===== config.mk =====
export PLATFORM = asap7
export DESIGN_NAME = program_counter_unit_flat
export DESIGN_NICKNAME = d
export VERILOG_FILES = /design/src/rtl/program_counter_unit_if.sv /design/src/rtl/program_counter_unit.sv /design/src/flat_wrapper.sv
export SDC_FILE = /design/constraint.sdc
export NUM_CORES = 1
export LEC_CHECK = 0
export ABC_AREA = 1
export BUFFER_PORTS_ARGS = -buffer_cell BUFx2_ASAP7_75t_R
export CAP_MARGIN = 20
export CORE_ASPECT_RATIO = 0.6
export CORE_MARGIN = 0.5
export CORE_UTILIZATION = 53
export CORNER = BC
export CTS_CLUSTER_DIAMETER = 25
export DETAILED_ROUTE_END_ITERATION = 8
export PLACE_DENSITY_LB_ADDON = 0.05
export SETUP_SLACK_MARGIN = 50.0
export SLEW_MARGIN = 20
export SYNTH_ARGS = -nofsm -noshare
export SYNTH_HDL_FRONTEND = slang
export SYNTH_SLANG_ARGS = --single-unit

===== constraint.sdc =====
# times in ps, capacitances in fF
create_clock -name clk -period 270 [get_ports clk]
set_input_delay 13.5 -clock clk [delete_from_list [all_inputs] [get_ports clk]]
set_output_delay 13.5 -clock clk [all_outputs]
set_load 2 [all_outputs]

===== src/rtl/program_counter_unit_if.sv =====
// Bundle between the decoder/ALU and the program-counter unit.
// The decoder side drives the control/operand fields; the PC unit drives the fetch/trap state back.
interface program_counter_unit_if #(
  parameter int ADDR_W  = 32,
  parameter int CAUSE_W = 4,
  parameter int COUNT_W = 32
) ();
  logic [2:0]         op;
  logic               advance;
  logic               branch_taken;
  logic [ADDR_W-1:0]  rs1;
  logic [ADDR_W-1:0]  imm_i;
  logic [ADDR_W-1:0]  imm_b;
  logic [ADDR_W-1:0]  imm_j;
  logic               trap_req;
  logic [CAUSE_W-1:0] trap_cause;

  logic [ADDR_W-1:0]  pc;
  logic               pc_valid;
  logic [ADDR_W-1:0]  link_pc;
  logic [ADDR_W-1:0]  epc;
  logic [ADDR_W-1:0]  tval;
  logic [CAUSE_W-1:0] cause;
  logic               trap_taken;
  logic [COUNT_W-1:0] instret;

  modport master (
    output op, advance, branch_taken, rs1, imm_i, imm_b, imm_j, trap_req, trap_cause,
    input  pc, pc_valid, link_pc, epc, tval, cause, trap_taken, instret
  );

  modport slave (
    input  op, advance, branch_taken, rs1, imm_i, imm_b, imm_j, trap_req, trap_cause,
    output pc, pc_valid, link_pc, epc, tval, cause, trap_taken, instret
  );
endinterface


===== src/rtl/program_counter_unit.sv =====
// Architectural PC for the mincore fetch stage: next-PC selection, trap entry,
// misaligned-target detection, exception state and retired-instruction count.
module program_counter_unit #(
  parameter int                  ADDR_W         = 32,
  parameter logic [ADDR_W-1:0]   RESET_PC       = {ADDR_W{1'b0}},
  parameter logic [ADDR_W-1:0]   TRAP_VEC       = ADDR_W'(32'h0000_0100),
  parameter int                  IALIGN         = 4,
  parameter int                  CAUSE_W        = 4,
  parameter logic [CAUSE_W-1:0]  MISALIGN_CAUSE = {CAUSE_W{1'b0}},
  parameter int                  COUNT_W        = 32
) (
  input  logic                   clk,
  input  logic                   rst,
  program_counter_unit_if.slave  bus
);

  localparam logic [2:0] PC_OP_NEXT   = 3'd0;
  localparam logic [2:0] PC_OP_JAL    = 3'd1;
  localparam logic [2:0] PC_OP_JALR   = 3'd2;
  localparam logic [2:0] PC_OP_BRANCH = 3'd3;
  localparam logic [2:0] PC_OP_TRAP   = 3'd4;
  localparam logic [2:0] PC_OP_MRET   = 3'd5;

  localparam logic [ADDR_W-1:0]  INC       = ADDR_W'(IALIGN);
  localparam logic [ADDR_W-1:0]  ZERO_ADDR = {ADDR_W{1'b0}};
  localparam logic [ADDR_W-1:0]  BIT0_CLR  = {{(ADDR_W-1){1'b1}}, 1'b0};
  localparam logic [CAUSE_W-1:0] ZERO_CSE  = {CAUSE_W{1'b0}};
  localparam logic [COUNT_W-1:0] ZERO_CNT  = {COUNT_W{1'b0}};
  localparam logic [COUNT_W-1:0] ONE_CNT   = {{(COUNT_W-1){1'b0}}, 1'b1};

  typedef enum logic {BOOT = 1'b0, RUN = 1'b1} state_t;

  state_t               state_r, state_s;
  logic [ADDR_W-1:0]    pc_r, pc_s;
  logic                 valid_r, valid_s;
  logic [ADDR_W-1:0]    epc_r, epc_s;
  logic [ADDR_W-1:0]    tval_r, tval_s;
  logic [CAUSE_W-1:0]   cause_r, cause_s;
  logic                 trap_r, trap_s;
  logic [COUNT_W-1:0]   instret_r, instret_s;
  logic [ADDR_W-1:0]    target_s;
  logic                 check_s;
  logic                 misaligned_s;

  // Halfword targets are legal when compressed instructions are enabled.
  function automatic logic is_misaligned(input logic [ADDR_W-1:0] t);
    return (IALIGN == 2) ? t[0] : (t[1:0] != 2'b00);
  endfunction

  // State and architectural registers; reset wins over everything.
  always_ff @(posedge clk) begin
    if (rst) begin
      state_r   <= BOOT;
      pc_r      <= RESET_PC;
      valid_r   <= 1'b0;
      epc_r     <= ZERO_ADDR;
      tval_r    <= ZERO_ADDR;
      cause_r   <= ZERO_CSE;
      trap_r    <= 1'b0;
      instret_r <= ZERO_CNT;
    end else begin
      state_r   <= state_s;
      pc_r      <= pc_s;
      valid_r   <= valid_s;
      epc_r     <= epc_s;
      tval_r    <= tval_s;
      cause_r   <= cause_s;
      trap_r    <= trap_s;
      instret_r <= instret_s;
    end
  end

  // Candidate target, misalignment check, and next-state selection.
  always_comb begin
    state_s   = state_r;
    pc_s      = pc_r;
    valid_s   = valid_r;
    epc_s     = epc_r;
    tval_s    = tval_r;
    cause_s   = cause_r;
    trap_s    = 1'b0;
    instret_s = instret_r;
    target_s  = pc_r + INC;

    case (bus.op)
      PC_OP_NEXT:   target_s = pc_r + INC;
      PC_OP_JAL:    target_s = pc_r + bus.imm_j;
      PC_OP_JALR:   target_s = (bus.rs1 + bus.imm_i) & BIT0_CLR;
      PC_OP_BRANCH: target_s = bus.branch_taken ? (pc_r + bus.imm_b) : (pc_r + INC);
      PC_OP_MRET:   target_s = epc_r;
      default:      target_s = pc_r + INC;
    endcase

    // MRET returns to whatever epc holds, so it is not alignment-checked.
    check_s      = (bus.op == PC_OP_JAL) || (bus.op == PC_OP_JALR) ||
                   ((bus.op == PC_OP_BRANCH) && bus.branch_taken);
    misaligned_s = check_s && is_misaligned(target_s);

    case (state_r)
      BOOT: begin
        state_s = RUN;
        valid_s = 1'b1;
      end
      RUN: begin
        if (bus.advance) begin
          if (bus.trap_req || (bus.op == PC_OP_TRAP)) begin
            pc_s    = TRAP_VEC;
            epc_s   = pc_r;
            cause_s = bus.trap_cause;
            tval_s  = ZERO_ADDR;
            trap_s  = 1'b1;
          end else if (misaligned_s) begin
            pc_s    = TRAP_VEC;
            epc_s   = pc_r;
            cause_s = MISALIGN_CAUSE;
            tval_s  = target_s;
            trap_s  = 1'b1;
          end else begin
            pc_s      = target_s;
            instret_s = instret_r + ONE_CNT;
          end
        end else begin
          trap_s = 1'b0;
        end
      end
      default: begin
        state_s = BOOT;
        valid_s = 1'b0;
      end
    endcase
  end

  assign bus.pc         = pc_r;
  assign bus.pc_valid   = valid_r;
  assign bus.link_pc    = pc_r + INC;
  assign bus.epc        = epc_r;
  assign bus.tval       = tval_r;
  assign bus.cause      = cause_r;
  assign bus.trap_taken = trap_r;
  assign bus.instret    = instret_r;

endmodule

===== src/flat_wrapper.sv =====
// flat-port wrapper written by rule: the top's interface ports become plain ports
module program_counter_unit_flat 
#(
  parameter int                  ADDR_W         = 32,
  parameter logic [ADDR_W-1:0]   RESET_PC       = {ADDR_W{1'b0}},
  parameter logic [ADDR_W-1:0]   TRAP_VEC       = ADDR_W'(32'h0000_0100),
  parameter int                  IALIGN         = 4,
  parameter int                  CAUSE_W        = 4,
  parameter logic [CAUSE_W-1:0]  MISALIGN_CAUSE = {CAUSE_W{1'b0}},
  parameter int                  COUNT_W        = 32
)
  (clk, rst, bus_op, bus_advance, bus_branch_taken, bus_rs1, bus_imm_i, bus_imm_b, bus_imm_j, bus_trap_req, bus_trap_cause, bus_pc, bus_pc_valid, bus_link_pc, bus_epc, bus_tval, bus_cause, bus_trap_taken, bus_instret);
  program_counter_unit_if #(.ADDR_W(ADDR_W), .CAUSE_W(CAUSE_W), .COUNT_W(COUNT_W)) bus_i ();
  input  logic clk;
  input  logic rst;
  input wire logic [$bits(bus_i.op)-1:0] bus_op;
  input wire logic [$bits(bus_i.advance)-1:0] bus_advance;
  input wire logic [$bits(bus_i.branch_taken)-1:0] bus_branch_taken;
  input wire logic [$bits(bus_i.rs1)-1:0] bus_rs1;
  input wire logic [$bits(bus_i.imm_i)-1:0] bus_imm_i;
  input wire logic [$bits(bus_i.imm_b)-1:0] bus_imm_b;
  input wire logic [$bits(bus_i.imm_j)-1:0] bus_imm_j;
  input wire logic [$bits(bus_i.trap_req)-1:0] bus_trap_req;
  input wire logic [$bits(bus_i.trap_cause)-1:0] bus_trap_cause;
  output wire logic [$bits(bus_i.pc)-1:0] bus_pc;
  output wire logic [$bits(bus_i.pc_valid)-1:0] bus_pc_valid;
  output wire logic [$bits(bus_i.link_pc)-1:0] bus_link_pc;
  output wire logic [$bits(bus_i.epc)-1:0] bus_epc;
  output wire logic [$bits(bus_i.tval)-1:0] bus_tval;
  output wire logic [$bits(bus_i.cause)-1:0] bus_cause;
  output wire logic [$bits(bus_i.trap_taken)-1:0] bus_trap_taken;
  output wire logic [$bits(bus_i.instret)-1:0] bus_instret;
  assign bus_i.op = bus_op;
  assign bus_i.advance = bus_advance;
  assign bus_i.branch_taken = bus_branch_taken;
  assign bus_i.rs1 = bus_rs1;
  assign bus_i.imm_i = bus_imm_i;
  assign bus_i.imm_b = bus_imm_b;
  assign bus_i.imm_j = bus_imm_j;
  assign bus_i.trap_req = bus_trap_req;
  assign bus_i.trap_cause = bus_trap_cause;
  assign bus_pc = bus_i.pc;
  assign bus_pc_valid = bus_i.pc_valid;
  assign bus_link_pc = bus_i.link_pc;
  assign bus_epc = bus_i.epc;
  assign bus_tval = bus_i.tval;
  assign bus_cause = bus_i.cause;
  assign bus_trap_taken = bus_i.trap_taken;
  assign bus_instret = bus_i.instret;
  program_counter_unit #(.ADDR_W(ADDR_W), .RESET_PC(RESET_PC), .TRAP_VEC(TRAP_VEC), .IALIGN(IALIGN), .CAUSE_W(CAUSE_W), .MISALIGN_CAUSE(MISALIGN_CAUSE), .COUNT_W(COUNT_W)) u_core (.clk(clk), .rst(rst), .bus(bus_i));
endmodule

===== asap7_excerpts/config.mk =====
# From asap7/config.mk (excerpt)
# A value set with ?= is a default, which the design's own settings replace.
export DONT_USE_CELLS          = *x1p*_ASAP7* *xp*_ASAP7*
export DONT_USE_CELLS          += SDF* ICG*
export PLACE_DENSITY ?= 0.60
export MIN_ROUTING_LAYER       ?= M2
export MIN_CLK_ROUTING_LAYER   ?= M4
export MAX_ROUTING_LAYER       ?= M7

===== asap7_excerpts/tech.lef =====
# From asap7/lef/asap7_tech_1x_201209.lef (excerpt)
LAYER M1
  TYPE ROUTING ;
  DIRECTION VERTICAL ;
  PITCH 0.036 ;
  WIDTH 0.018 ;
END M1
LAYER M2
  TYPE ROUTING ;
  DIRECTION HORIZONTAL ;
  WIDTH 0.018 ;
  PITCH 0.045 0.036 ;
END M2
LAYER M3
  TYPE ROUTING ;
  DIRECTION VERTICAL ;
  PITCH 0.036 ;
  WIDTH 0.018 ;
END M3
LAYER M4
  TYPE ROUTING ;
  DIRECTION HORIZONTAL ;
  PITCH 0.048 ;
  WIDTH 0.024 ;
END M4
LAYER M5
  TYPE ROUTING ;
  DIRECTION VERTICAL ;
  PITCH 0.048 ;
  WIDTH 0.024 ;
END M5
LAYER M6
  TYPE ROUTING ;
  DIRECTION HORIZONTAL ;
  PITCH 0.064 ;
  WIDTH 0.032 ;
END M6
LAYER M7
  TYPE ROUTING ;
  DIRECTION VERTICAL ;
  PITCH 0.064 ;
  WIDTH 0.032 ;
  TYPE ROUTING ;
  DIRECTION VERTICAL ;
END M7
# From asap7/lef/asap7sc7p5t_28_R_1x_220121a.lef (excerpt)
SITE asap7sc7p5t
  CLASS CORE ;
  SIZE 0.054 BY 0.270 ;
END asap7sc7p5t

===== asap7_excerpts/setRC.tcl =====
# From asap7/setRC.tcl (excerpt)
# Resistance in kohm and capacitance in fF, per um of wire. Final timing uses extracted values instead.
set_layer_rc -layer M2 -resistance 4.62311E-02 -capacitance 1.84542E-01
set_layer_rc -layer M3 -resistance 3.63251E-02 -capacitance 1.53955E-01
set_layer_rc -layer M4 -resistance 2.03083E-02 -capacitance 1.89434E-01
set_layer_rc -layer M5 -resistance 1.93005E-02 -capacitance 1.71593E-01
set_layer_rc -layer M6 -resistance 1.18619E-02 -capacitance 1.76146E-01
set_layer_rc -layer M7 -resistance 1.25311E-02 -capacitance 1.47030E-01
set_wire_rc -signal -resistance 3.23151E-02 -capacitance 1.73323E-01
set_wire_rc -clock -resistance 5.13971E-02 -capacitance 1.44549E-01

===== asap7_excerpts/cells.lib =====
/* Excerpt of the cell library that the flow read, with its values unchanged. Cells: for some kinds
   of gate, the type with the most instances after synthesis of run 1. It also covers part of the
   worst setup path after layout of run 1. Some of that path's arcs have their delay table, with
   only the index points near the path's slews and loads. Of an arc's conditions, only those that
   set its delay on the path are kept. The other tables are samples, cut to their first index
   points. All files have the units and conditions of the first. Other cells, attributes and tables
   are omitted. */
/* asap7/lib/NLDM/asap7sc7p5t_AO_RVT_FF_nldm_211120.lib.gz */
library (asap7sc7p5t_AO_RVT_FF_nldm_211120) {
  delay_model : table_lookup;
  capacitive_load_unit (1,ff);
  leakage_power_unit : "1pW";
  time_unit : "1ps";
  voltage_unit : "1V";
  nom_temperature : 0;
  nom_voltage : 0.77;
  operating_conditions (PVT_0P77V_0C) {
    process : 1;
    temperature : 0;
    voltage : 0.77;
  }
  lu_table_template (delay_template_7x7_x1) {
    variable_1 : input_net_transition;
    variable_2 : total_output_net_capacitance;
  }
  power_lut_template (power_template_7x7_x1) {
    variable_1 : input_transition_time;
    variable_2 : total_output_net_capacitance;
  }
  cell (AOI21x1_ASAP7_75t_R) {
    area : 0.11664;
    leakage_power () {
      value : 80.7926;
    }
    pin (Y) {
      direction : output;
      function : "(!A1 * !B) + (!A2 * !B)";
      timing () {
        related_pin : "A2";
        timing_sense : negative_unate;
        timing_type : combinational;
        cell_rise (delay_template_7x7_x1) {
          index_1 ("10, 20, 40");
          index_2 ("0.36, 0.72, 1.44");
          values ( \
            "7.76555, 8.77546, 10.6628", \
            "9.39493, 10.5845, 12.7651", \
            "11.7534, 13.1869, 15.8286" \
          );
        }
      }
      internal_power () {
        related_pin : "B";
        when : "(!A1 * !A2)";
        rise_power (power_template_7x7_x1) {
          index_1 ("5, 10");
          index_2 ("0.36, 0.72, 1.44");
          values ( \
            "0.3248, 0.329582, 0.334552", \
            "0.319334, 0.321987, 0.326667" \
          );
        }
      }
    }
    pin (A1) {
      direction : input;
      capacitance : 1.23979;
      rise_capacitance : 1.22328;
      fall_capacitance : 1.23979;
    }
    pin (A2) {
      direction : input;
      capacitance : 1.08977;
      rise_capacitance : 1.08884;
      fall_capacitance : 1.08977;
    }
    pin (B) {
      direction : input;
      capacitance : 1.24162;
      rise_capacitance : 1.24162;
      fall_capacitance : 1.23913;
    }
  }
}
/* asap7/lib/NLDM/asap7sc7p5t_INVBUF_RVT_FF_nldm_220122.lib.gz */
library (asap7sc7p5t_INVBUF_RVT_FF_nldm_211120) {
  lu_table_template (delay_template_7x7_x1) {
    variable_1 : input_net_transition;
    variable_2 : total_output_net_capacitance;
  }
  cell (BUFx3_ASAP7_75t_R) {
    area : 0.08748;
    pin (Y) {
      direction : output;
      function : "A";
      timing () {
        related_pin : "A";
        timing_sense : positive_unate;
        timing_type : combinational;
        cell_rise (delay_template_7x7_x1) {
          index_1 ("5, 10, 20, 40");
          index_2 ("1.44, 2.88, 5.76, 11.52");
          values ( \
            "11.5991, 13.2707, 16.1685, 21.4832", \
            "13.1278, 14.7776, 17.6644, 22.9715", \
            "15.8255, 17.495, 20.3944, 25.6585", \
            "19.397, 21.1285, 24.0605, 29.4169" \
          );
        }
      }
    }
    pin (A) {
      direction : input;
      capacitance : 0.693513;
      rise_capacitance : 0.693366;
      fall_capacitance : 0.693513;
    }
  }
  cell (INVx1_ASAP7_75t_R) {
    area : 0.04374;
    leakage_power () {
      value : 32.6162;
    }
    pin (Y) {
      direction : output;
      function : "!A";
      timing () {
        related_pin : "A";
        timing_sense : negative_unate;
        timing_type : combinational;
        cell_fall (delay_template_7x7_x1) {
          index_1 ("10, 20");
          index_2 ("1.44, 2.88");
          values ( \
            "7.93671, 11.3697", \
            "10.1602, 14.3589" \
          );
        }
      }
    }
    pin (A) {
      direction : input;
      capacitance : 0.683716;
      rise_capacitance : 0.683678;
      fall_capacitance : 0.683716;
    }
  }
}
/* asap7/lib/NLDM/asap7sc7p5t_OA_RVT_FF_nldm_211120.lib.gz */
library (asap7sc7p5t_OA_RVT_FF_nldm_211120) {
  lu_table_template (delay_template_7x7_x1) {
    variable_1 : input_net_transition;
    variable_2 : total_output_net_capacitance;
  }
  cell (OAI21x1_ASAP7_75t_R) {
    area : 0.11664;
    pin (Y) {
      direction : output;
      function : "(!A1 * !A2) + (!B)";
      timing () {
        related_pin : "A2";
        timing_sense : negative_unate;
        timing_type : combinational;
        cell_rise (delay_template_7x7_x1) {
          index_1 ("10, 20, 40");
          index_2 ("2.88, 5.76");
          values ( \
            "14.4116, 21.754", \
            "16.8088, 24.1873", \
            "20.5735, 28.794" \
          );
        }
        cell_fall (delay_template_7x7_x1) {
          index_1 ("40, 80");
          index_2 ("0.72, 1.44");
          values ( \
            "10.1684, 12.3779", \
            "12.2802, 15.118" \
          );
        }
      }
    }
    pin (A1) {
      direction : input;
      capacitance : 1.23921;
      rise_capacitance : 1.23921;
      fall_capacitance : 1.22492;
    }
    pin (A2) {
      direction : input;
      capacitance : 1.07892;
      rise_capacitance : 1.07761;
      fall_capacitance : 1.07892;
    }
    pin (B) {
      direction : input;
      capacitance : 1.37889;
      rise_capacitance : 1.37827;
      fall_capacitance : 1.37889;
    }
  }
}
/* asap7/lib/NLDM/asap7sc7p5t_SIMPLE_RVT_FF_nldm_211120.lib.gz */
library (asap7sc7p5t_SIMPLE_RVT_FF_nldm_250407) {
  lu_table_template (delay_template_7x7) {
    variable_1 : input_net_transition;
    variable_2 : total_output_net_capacitance;
  }
  power_lut_template (power_template_7x7) {
    variable_1 : input_transition_time;
    variable_2 : total_output_net_capacitance;
  }
  cell (NAND2x1_ASAP7_75t_R) {
    area : 0.08748;
    cell_leakage_power : 73.0228;
    leakage_power () {
      value : 73.0228;
    }
    pin (Y) {
      direction : output;
      function : "(!A) + (!B)";
    }
    pin (A) {
      direction : input;
      capacitance : 1.07898;
      rise_capacitance : 1.07898;
      fall_capacitance : 1.04531;
    }
    pin (B) {
      direction : input;
      capacitance : 1.08055;
      rise_capacitance : 1.07894;
      fall_capacitance : 1.08055;
    }
  }
  cell (NOR2x1_ASAP7_75t_R) {
    area : 0.08748;
    cell_leakage_power : 45.8729;
    leakage_power () {
      value : 45.8729;
    }
    pin (Y) {
      direction : output;
      function : "(!A * !B)";
      internal_power () {
        related_pin : "B";
        rise_power (power_template_7x7) {
          index_1 ("5, 10");
          index_2 ("0.72, 1.44");
          values ( \
            "0.582777, 0.596245", \
            "0.567803, 0.578972" \
          );
        }
      }
    }
    pin (A) {
      direction : input;
      capacitance : 1.08944;
      rise_capacitance : 1.05275;
      fall_capacitance : 1.08944;
    }
    pin (B) {
      direction : input;
      capacitance : 1.10419;
      rise_capacitance : 1.10419;
      fall_capacitance : 1.10223;
    }
  }
  cell (XOR2x2_ASAP7_75t_R) {
    area : 0.16038;
    pin (Y) {
      direction : output;
      function : "(A * !B) + (!A * B)";
      timing () {
        related_pin : "A";
        timing_sense : negative_unate;
        timing_type : combinational;
        when : "B";
        cell_fall (delay_template_7x7) {
          index_1 ("5, 10, 20");
          index_2 ("1.44, 2.88");
          values ( \
            "19.1436, 21.2926", \
            "20.5074, 22.6615", \
            "22.6027, 24.7534" \
          );
        }
      }
    }
    pin (A) {
      direction : input;
      capacitance : 0.995826;
      rise_capacitance : 0.918719;
      fall_capacitance : 0.995826;
    }
    pin (B) {
      direction : input;
      capacitance : 1.08174;
      rise_capacitance : 1.08174;
      fall_capacitance : 1.0752;
    }
  }
}
/* asap7/lib/NLDM/asap7sc7p5t_SEQ_RVT_FF_nldm_220123.lib */
library (asap7sc7p5t_SEQ_RVT_FF_nldm_220123) {
  lu_table_template (delay_template_7x7) {
    variable_1 : input_net_transition;
    variable_2 : total_output_net_capacitance;
  }
  cell (DFFHQNx1_ASAP7_75t_R) {
    area : 0.2916;
    pin (QN) {
      direction : output;
      function : "IQN";
      timing () {
        related_pin : "CLK";
        timing_sense : non_unate;
        timing_type : rising_edge;
        cell_rise (delay_template_7x7) {
          index_1 ("10, 20, 40");
          index_2 ("0.72, 1.44, 2.88");
          values ( \
            "35.3278, 38.6193, 44.0722", \
            "37.8917, 41.225, 46.6707", \
            "41.5975, 44.9369, 50.3807" \
          );
        }
      }
    }
    pin (CLK) {
      direction : input;
      capacitance : 0.52201;
      rise_capacitance : 0.517449;
      fall_capacitance : 0.52201;
    }
    pin (D) {
      direction : input;
      capacitance : 0.62135;
      rise_capacitance : 0.62135;
      fall_capacitance : 0.619256;
    }
    ff (IQN,IQNN) {
      clocked_on : "CLK";
      next_state : "!D";
    }
  }
}

The excerpt's cells in the synthesized netlist of run 1
- cells by type (cell type ; number ; area (sq um)):
    INVx1 ; 356 ; 15.571
    NOR2x1 ; 211 ; 18.458
    NAND2x1 ; 209 ; 18.283
    AOI21x1 ; 194 ; 22.628
    OAI21x1 ; 192 ; 22.395
    DFFHQNx1 ; 135 ; 39.366
    XOR2x2 ; 95 ; 15.236
    BUFx3 ; 12 ; 1.050
    types not in the excerpt (32) ; 758 ; 80.919
    total ; 2162 ; 233.907

Cell delays on the worst setup path of the routed design of run 1
Loads are pin plus wire capacitance. Wire resistance can move a delay away from a plain table lookup.
- path type: reg-to-reg
- launch clock arrival: 66.0 ps
- arcs (cell type ; arc ; edges ; input wire delay (ps) ; slew at the input (ps) ; output load (fF) ; arc delay (ps) ; output arrival (ps)):
    DFFHQNx1 ; CLK->QN ; rise->rise ; 0.0 ; 10.7 ; 1.40 ; 38.6 ; 104.6
    BUFx6f ; A->Y ; rise->rise ; 0.1 ; 17.0 ; 5.34 ; 15.6 ; 120.2
    BUFx3 ; A->Y ; rise->rise ; 0.1 ; 9.5 ; 6.74 ; 17.3 ; 137.7
    XNOR2x2 ; B->Y ; rise->fall ; 2.9 ; 19.8 ; 2.56 ; 29.6 ; 170.2
    BUFx6f ; A->Y ; fall->fall ; 0.1 ; 11.5 ; 5.74 ; 15.1 ; 185.3
    AOI21x1 ; A1->Y ; fall->rise ; 0.5 ; 8.9 ; 2.41 ; 12.3 ; 198.2
    OA21x2 ; A1->Y ; rise->rise ; 0.2 ; 19.5 ; 2.04 ; 20.9 ; 219.3
    INVx1 ; A->Y ; rise->fall ; 0.1 ; 10.8 ; 1.44 ; 8.0 ; 227.5
    AOI21x1 ; B->Y ; fall->rise ; 0.2 ; 10.0 ; 3.46 ; 16.0 ; 243.7
    BUFx3 ; A->Y ; rise->rise ; 0.2 ; 26.5 ; 1.18 ; 16.6 ; 260.5
    BUFx3 ; A->Y ; rise->rise ; 0.2 ; 6.5 ; 1.01 ; 11.5 ; 272.3
    XOR2x2 ; A->Y ; rise->fall ; 0.1 ; 5.4 ; 2.53 ; 20.6 ; 292.9
    OAI21x1 ; A2->Y ; fall->rise ; 0.8 ; 12.0 ; 5.01 ; 19.6 ; 313.3
    OAI21x1 ; A2->Y ; rise->fall ; 2.2 ; 45.3 ; 1.30 ; 12.2 ; 327.7
    AOI21x1 ; A2->Y ; fall->rise ; 0.1 ; 16.2 ; 0.75 ; 10.0 ; 337.8
- arrival: 337.9 ps
- data required time: 318.2 ps
- path slack: -19.6 ps

==> results of run 1 <==
-- registers in the layout, summed over array words and instances, names as in the netlist --
name	cells
u_core.bus.pc_valid	1
u_core.bus.pc	32
u_core.bus.tval	32
u_core.bus.epc	32
u_core.state_r	1
u_core.bus.instret	32
u_core.bus.cause	4
u_core.bus.trap_taken	1
-- synth_stat cells, drive strengths merged (2+ instances only) --
cell type,instances,area [um2]
XOR2,95,15.2
AO22,4,0.525
OR5,2,0.233
OA22,2,0.292
OR2,13,1.14
FA,2,0.408
AND2,176,16.3
OR3,2,0.175
OAI22,50,7.29
AND4,9,0.919
AO32,9,1.05
DFFHQN,135,39.4
AO221,2,0.292
OAI21,192,22.4
MAJ,12,1.57
NOR2,218,19.5
NOR3,4,0.642
BUF,81,6.94
AND3,62,5.42
AO21,138,12.1
OR4,5,0.510
NAND3,20,3.21
INV,367,16.3
XNOR2,66,10.6
OA21,70,7.14
AOI221,4,0.816
AOI22,10,1.46
AOI21,194,22.6
OA211,4,0.467
NAND2,213,18.9
-- cell type report --
cell class	instances	area (um2)	area share (%)
multi-input cells	1579	178	56.4
well taps	151	4.40	1.39
repair buffers	703	67.2	21.3
flip-flops and latches	135	39.6	12.5
clock inverters	12	2.84	0.900
clock buffers	20	6.30	1.99
inverters	367	17.4	5.51
-- per-stage QoR --
step	utilization, %	hold slack, ps	TNS (ps)	instance area (um2)
floorplan	-	15.1	0	238
global placement	63.6	28.0	-8.43	279
detailed placement	63.6	27.8	-31.5	279
CTS	70.3	0.378	-169	308
global route	72.1	2.15	-667	316
finish	72.1	3.66	-363	316
-- what timing repair did --
action | in CTS | in global routing
pin swaps | 149 | 111
resized for setup | 201 | 94
hold buffers | 18 | 0
setup buffers | 88 | 42
hold endpoints to repair | 7 | 0
endpoints found under the setup margin | 159 | 158
gates cloned | 15 | 2
-- worst reg2reg max path, delay by kind of cell (launching register included) --
kind | cells | stage delay [ps]
AOI/OAI and AO/OA | 6 | 95
xor gates and xnor gates | 2 | 53
buffers and inverters | 6 | 85
DFF | 1 | 39
-- path summary, 6_finish.rpt --
kind	from	end	slack (ps)	depth (start not counted)
max	u_core.bus.pc[11]	u_core.bus.pc[14]	-20	14
min reg2reg	u_core.bus.tval[29]	u_core.bus.tval[29]	35	1
min	bus_advance	u_core.bus.pc[11]	4	4
max reg2reg	u_core.bus.pc[11]	u_core.bus.pc[14]	-20	14
-- logic make-up (layout without fill, tap and decap cells) --
kind of cell | after synthesis | count (layout) | share of synthesized area [%]
AOI/OAI and AO/OA | 680 | 680 | 32.8
xor gates and xnor gates | 161 | 161 | 11.0
adders and majority gates | 14 | 14 | 0.848
buffers and inverters | 448 | 1102 | 9.92
DFF | 135 | 135 | 16.8
and+or+nand+nor | 724 | 724 | 28.6
-- routing by layer --
layer  vias up  GRT usage [%]
M4         340           13.8
M1        8238              -
M6           0          0.630
M7           -              0
M2       11791           46.6
M5          24           3.50
M3        2066           33.3
-- where the power goes --
group / total, mW / internal (mW) / switching (mW) / leakage [nW]
clock: 1.18 / 0.718 / 0.459 / 7.56
sequential: 0.774 / 0.766 / 0.00787 / 22.9
combinational: 0.963 / 0.428 / 0.534 / 223
total: 2.91 / 1.91 / 1.00 / 254
==> flow_metrics.tcl, run 1 <==
set metrics [dict create \
    yosysWarnings 1 \
    yosysSeqAreaShare_pct 16.8 \
    cp.required_ps 318 \
    area_growth_pct 35.0 \
    place_inst 2770 \
    worstPathArrival_ps 338 \
    cts_tree "built" \
    vdd_drop_max_uv 7970 \
    end_kind "flop" \
    synth_fp_nets 2304 \
    diodes 0 \
    period_share_pct 107 \
    cp.buffers_inverters 6 \
    routed_wl_mm 8.06 \
    final_cell_mix "314 x INVx1, 298 x BUFx2, 286 x BUFx3, 194 x AOI21x1, 192 x OAI21x1" \
    syn_area_um2 234 \
    avgViaCountPerCell 7.57 \
    clock-sinks 135 \
    cellPowerDensity_nw_per_um2 9220 \
    slew_viol_final 0 \
    maxCapViolCount 0 \
    violations "setup timing" \
    synthCells 2162 \
    synth_cell_types 40 \
    cts_root_buf "BUFx8" \
    dr_wl_m3_mm 3.27 \
    io_buffers 305 \
    outcome "finished, violations left" \
    layoutNonFillerInstCount 2967 \
    dieWidth_um 28.1 \
    fillCellCount 2342 \
    hold_class "input pin to flop" \
    drt-initial-drc-count 353 \
    yosys_register_bits 135 \
    crit_fanout 4 \
    dieArea_um2 486 \
    cts_buffer_depth 2 \
    cp_top_family "compound AO/OA/AOI/OAI gates" \
    slew_headroom_pct 51.2 \
    cts_buffers 17 \
    drc 0 \
    avgSynthCellArea_um2 0.108 \
    wl_per_cell_um 2.72 \
    top_layer "M6" \
    grt_start_max_net_pins 36 \
    wl_m2_mm 2.80 \
    worst_slack_ps -19.6 \
    clock_skew_ps 12.7 \
    grt-ovfl-total 0 \
    gp_congestion 0.679 \
    track_usage_pct 19.7 \
    rsz0062_at_grt "yes" \
    die_y_um 17.3 \
    grt_pass1_wl_mm 11.6 \
    grt_pass1_vias 19904 \
    final_common_cell "INVx1" \
    cpMaxStageDelayCell "DFFHQNx1" \
    clk-insertion-delay-late_ps 67 \
    dr.pass1.iters 4 \
    synthArstFlopShare_pct 0 \
    synth_top_flop_cell "DFFHQNx1" \
    min_period_ps 290 \
    h-tree-depth 4 \
    crit_chain "BUFx6f, BUFx3, XNOR2x2, BUFx6f, AOI21x1, OA21x2, INVx1, AOI21x1, BUFx3, BUFx3, XOR2x2, OAI21x1, OAI21x1, AOI21x1" \
    hold_violations 0 \
    rows 60 \
    nets 2945 \
    hpwl_mm 6.44 \
    path_clk_slew_ps 11 \
    core_area_um2 438 \
    power_leakage_nw 254 \
    post-place-ws_ps -5.36 \
    cpPeakStageDelay_ps 39 \
    tightest_slew_ps 156 \
    layout-drive-gt1-share_pct 47.6 \
    setup_viol 62 \
    dr_wl_m4_mm 1.72 \
    clock.fmax_mhz 3450 \
    floorplan.initialDensity_pct 53.4 \
    ios 306 \
    ant_nets 0 \
    total_power_mw 2.91 \
    path_class "flop to flop" \
    route.vias.total 22459 \
    worstSetupStartpointType "flop" \
]
No activity file was read; power rests on OpenSTA's default activity.
==> run 2: changes to the inputs <==
--- a/config.mk
+++ b/config.mk
@@ -20,3 +20,4 @@
 export SYNTH_ARGS = -nofsm -noshare
 export SYNTH_HDL_FRONTEND = slang
 export SYNTH_SLANG_ARGS = --single-unit
+export TNS_END_PERCENT = 5
==> flow_metrics.tcl, run 2 (synthesized netlist as in run 1, its figures left out) <==
set metrics [dict create \
    ant_nets 0 \
    cellPowerDensity_nw_per_um2 9730 \
    grt_pass1_wl_mm 10.9 \
    routed_wl_mm 7.56 \
    dr_wl_m3_mm 3.07 \
    area_growth_pct 24.9 \
    io_buffers 305 \
    path_class "flop to output pin" \
    pwr-share-comb_pct 30.2 \
    period_share_pct 106 \
    place_area_um2 274 \
    dr.pass1.iters 5 \
    min_period_ps 287 \
    vdd_drop_max_uv 7460 \
    cp.buffers_inverters 4 \
    cts_buffers 17 \
    final_area_um2 292 \
    grt-ovfl-total 0 \
    slew_viol_final 0 \
    wl_m2_mm 2.80 \
    pwr-share-clk_pct 42.6 \
    clock-sinks 135 \
    cp.required_ps 257 \
    nets 2805 \
    gp_congestion 0.672 \
    fin_tns_setup_ps -590 \
    diodes 0 \
    place_inst 2734 \
    worstSetupStartpointType "flop" \
    path_clk_slew_ps 13 \
    setup_viol 85 \
    cpMaxStageDelayCell "DFFHQNx1" \
    floorplan.initialDensity_pct 53.4 \
    maxCapViolCount 0 \
    cts_tree "built" \
    core_area_um2 438 \
    hold_class "input pin to flop" \
    dieWidth_um 28.1 \
    cts_buffer_depth 2 \
    wl_per_cell_um 2.67 \
    drc 0 \
    hpwl_mm 6.39 \
    cp_top_family "simple AND/OR/NAND/NOR gates" \
    hold_violations 0 \
    rows 60 \
    pwr-share-seq_pct 27.2 \
    worstPathArrival_ps 274 \
    dieArea_um2 486 \
    clk-insertion-delay-late_ps 66 \
    total_power_mw 2.84 \
    grt_start_max_net_pins 38 \
    avgViaCountPerCell 7.59 \
    cts_root_buf "BUFx8" \
    h-tree-depth 4 \
    cpPeakStageDelay_ps 38 \
    dr_wl_m4_mm 1.48 \
    p_sw_uw 966 \
    violations "setup timing" \
    worst_slack_ps -17.2 \
    crit_chain "BUFx6f, NOR2x2, AND3x4, NAND3x2, BUFx3, OR4x1, BUFx3, XOR2x2, BUFx3" \
    clock.fmax_mhz 3480 \
    critical_path.most_common_cell "BUFx3" \
    layoutNonFillerInstCount 2827 \
    drt-initial-drc-count 292 \
    internal-power_mw 1.88 \
    rsz0062_at_grt "yes" \
    ios 306 \
    route.vias.total 21460 \
    final_cell_mix "328 x INVx1, 309 x BUFx2, 207 x BUFx3, 198 x NOR2x1, 194 x AOI21x1" \
    tightest_slew_ps 145 \
    die_y_um 17.3 \
    layout-drive-gt1-share_pct 42.9 \
    final_common_cell "INVx1" \
    end_kind "output pin" \
    outcome "finished, violations left" \
    crit_fanout 3 \
    clock_skew_ps 12.2 \
    swShare_pct 34.0 \
    grt_pass1_vias 18993 \
    power_leakage_nw 221 \
    slew_headroom_pct 54.6 \
    track_usage_pct 18.4 \
]
==> run 2: cell types whose count changed in the layout (fill, tap and decap cells not counted), sizes merged <==
cell,before,now
BUF,723,583
CKINVDC,7,5
INV,372,374
==> run 2: final timing paths <==
check	end	slack, ps	from	depth (start not counted)
worst max register to register	u_core.bus.pc[20]	-15	u_core.bus.pc[4]	14
worst min register to register	u_core.bus.cause[3]	35	u_core.bus.cause[3]	1
worst max-delay path	bus_link_pc[27]	-17	u_core.bus.pc[3]	9
worst min-delay path	u_core.bus.instret[30]	3	rst	3
==> run 2: area by class of cell <==
class | count | area, um2
clock buffer | 20 | 6.62
clock inverter | 12 | 2.42
fill | 2542 | 146
inverter | 367 | 16.8
multi-input combinational | 1579 | 174
sequential | 135 | 39.6
tap | 151 | 4.40
timing repair buffer | 563 | 48.1
==> run 2: what timing repair did <==
item,in CTS,in global routing
setup endpoints to repair,157,159
pin swaps,62,67
endpoints found under the hold margin,5,0
setup buffers,29,15
hold buffers,17,0
gates resized for setup,70,55
==> run 2: worst min-delay path: stages <==
cell     delay, ps
BUFx2           11
BUFx3           34
AOI21x1         12
==> run 2: metrics by stage <==
step                      hold WS, ps  setup slack (ps)  utilization [%]
final                            3.15             -17.2             66.7
after global routing             1.62             -20.3             66.7
after CTS                        1.48             -13.9             65.8
after detailed placement         27.8             -3.92             62.5
after global placement           27.8             -1.49             62.5
after floorplan                  15.1              7.89                -
==> run 2: layer usage <==
layer	GRT usage (%)	vias up	part of all wire, %
M7	0	-	0
M6	0	0	0.13
M5	2.85	12	2.5
M4	11.1	292	20
M3	31.2	1867	41
M2	45.8	11330	37
M1	-	7959	-
==> run 2: power groups by stage <==
| stage | combinational, mW | clock [mW] | sequential [mW] |
|---|---|---|---|
| 6_report | 0.859 | 1.21 | 0.774 |
| 5_1_grt | 0.887 | 1.24 | 0.774 |
| 4_1_cts | 0.839 | 1.21 | 0.775 |
| 3_5_place_dp | 0.820 | 0 | 0.798 |
| 3_3_place_gp | 0.817 | 0 | 0.798 |
| 2_1_floorplan | 0.619 | 0 | 0.793 |
==> run 3: changes to the inputs <==
--- a/config.mk
+++ b/config.mk
@@ -10,7 +10,7 @@
 export CAP_MARGIN = 20
 export CORE_ASPECT_RATIO = 0.6
 export CORE_MARGIN = 0.5
-export CORE_UTILIZATION = 53
+export CORE_UTILIZATION = 45
 export CORNER = BC
 export CTS_CLUSTER_DIAMETER = 25
 export DETAILED_ROUTE_END_ITERATION = 8
==> flow_metrics.tcl, run 3 (synthesized netlist as in run 1, its figures left out) <==
set metrics [dict create \
    outcome "finished, violations left" \
    violations "setup timing" \
    avgViaCountPerCell 7.34 \
    gp_congestion 0.645 \
    clk-insertion-delay-late_ps 63 \
    io_buffers 305 \
    place_area_um2 278 \
    dr_wl_m4_mm 1.23 \
    drt-initial-drc-count 253 \
    floorplan.initialDensity_pct 45.4 \
    clock.fmax_mhz 3430 \
    p_sw_uw 942 \
    final_area_um2 298 \
    vdd_drop_max_uv 7940 \
    path_clk_slew_ps 11 \
    wl_m2_mm 3.08 \
    pwr-share-comb_pct 31.7 \
    hpwl_mm 6.49 \
    setup_viol 65 \
    diodes 0 \
    track_usage_pct 16.1 \
    worst_slack_ps -21.4 \
    swShare_pct 34.2 \
    rsz0062_at_grt "yes" \
    grt-ovfl-total 0 \
    dieArea_um2 568 \
    worstPathArrival_ps 278 \
    die_y_um 18.7 \
    slew_headroom_pct 55.1 \
    grt_pass1_wl_mm 10.9 \
    crit_fanout 4 \
    dieWidth_um 30.4 \
    dr_wl_m3_mm 3.10 \
    period_share_pct 108 \
    core_area_um2 516 \
    wl_per_cell_um 2.64 \
    cpMaxStageDelayCell "DFFHQNx1" \
    clock-sinks 135 \
    ant_nets 0 \
    clock_skew_ps 6.64 \
    nets 2866 \
    dr.pass1.iters 4 \
    tightest_slew_ps 144 \
    pwr-share-clk_pct 40.2 \
    maxCapViolCount 0 \
    crit_chain "BUFx6f, NOR2x2, AND3x4, NAND3x2, NOR2x2, NAND3x2, XOR2x2, BUFx6f, BUFx6f, INVx2, BUFx3" \
    end_kind "output pin" \
    layout-drive-gt1-share_pct 44.2 \
    pwr-share-seq_pct 28.1 \
    ios 306 \
    hold_class "input pin to flop" \
    cts_tree "built" \
    grt_start_max_net_pins 34 \
    cpPeakStageDelay_ps 38 \
    hold_violations 0 \
    routed_wl_mm 7.65 \
    cp.required_ps 257 \
    h-tree-depth 4 \
    post-place-ws_ps -6.65 \
    path_class "flop to output pin" \
    internal-power_mw 1.81 \
    drc 0 \
    min_period_ps 291 \
    rows 65 \
    route.vias.total 21296 \
    final_common_cell "INVx1" \
    final_cell_mix "328 x INVx1, 314 x BUFx2, 252 x BUFx3, 199 x NOR2x1, 194 x AOI21x1" \
    area_growth_pct 27.3 \
    grt_pass1_vias 18993 \
    cts_root_buf "BUFx8" \
    cellPowerDensity_nw_per_um2 9250 \
    worstSetupStartpointType "flop" \
    cts_buffer_depth 2 \
    critical_path.most_common_cell "BUFx6f" \
    slew_viol_final 0 \
    power_leakage_nw 229 \
    cts_buffers 17 \
]
[run 3: area by class of cell]
type / count / area, um2
fillers: 2985 / 218
repair buffers: 624 / 53.8
well taps: 163 / 4.75
inverters: 367 / 16.8
flip-flops and latches: 135 / 39.5
clock buffers: 19 / 5.98
clock inverters: 13 / 2.08
multi-input cells: 1579 / 175
[run 3: power groups by stage]
stage	clock, mW	combinational, mW	sequential [mW]
after floorplan	0	0.619	0.793
after global placement	0	0.829	0.797
after detailed placement	0	0.831	0.797
after CTS	1.11	0.851	0.774
after global routing	1.13	0.905	0.774
final	1.11	0.873	0.774
[run 3: worst paths after layout]
path | cells after the start | slack [ps] | from | to
worst min register to register | 1 | 35 | u_core.bus.cause[1] | u_core.bus.cause[1]
worst min-delay path | 5 | 8 | rst | u_core.state_r
worst max-delay path | 11 | -21 | u_core.bus.pc[3] | bus_link_pc[25]
worst max register to register | 14 | -16 | u_core.bus.pc[8] | u_core.bus.pc[23]
[run 3: metrics by stage]
stage	util [%]	power [mW]	cells	setup TNS, ps	hold WS (ps)
floorplan	-	1.41	2162	0	15.1
global placement	54.0	1.63	2795	-42.0	27.5
detailed placement	54.0	1.63	2795	-62.0	27.8
CTS	56.8	2.73	2875	-313	2.22
global route	57.7	2.81	2900	-907	7.30
finish	57.7	2.75	2900	-466	8.07
[run 3: timing repair]
item | 4_1_cts | 5_1_grt
hold buffers | 19 | 0
resized for setup | 70 | 58
pin swaps | 64 | 113
setup buffers | 29 | 25
endpoints found under the setup margin | 157 | 156
hold endpoints to repair | 18 | 0
cloned | 0 | 0
[run 3: metal layers]
| layer | up-vias | global-route usage, % |
|---|---|---|
| M1 | 8080 | - |
| M2 | 11291 | 40.7 |
| M3 | 1645 | 27.6 |
| M4 | 278 | 7.55 |
| M5 | 2 | 3.17 |
| M6 | 0 | 0 |
| M7 | - | 0 |
[run 3: worst max-delay path, delay by kind of cell, from the launching register on]
family / cells / cell delay (ps)
buf+inv: 5 / 54
simple gates: 5 / 85
xor+xnor: 1 / 31
flops: 1 / 38
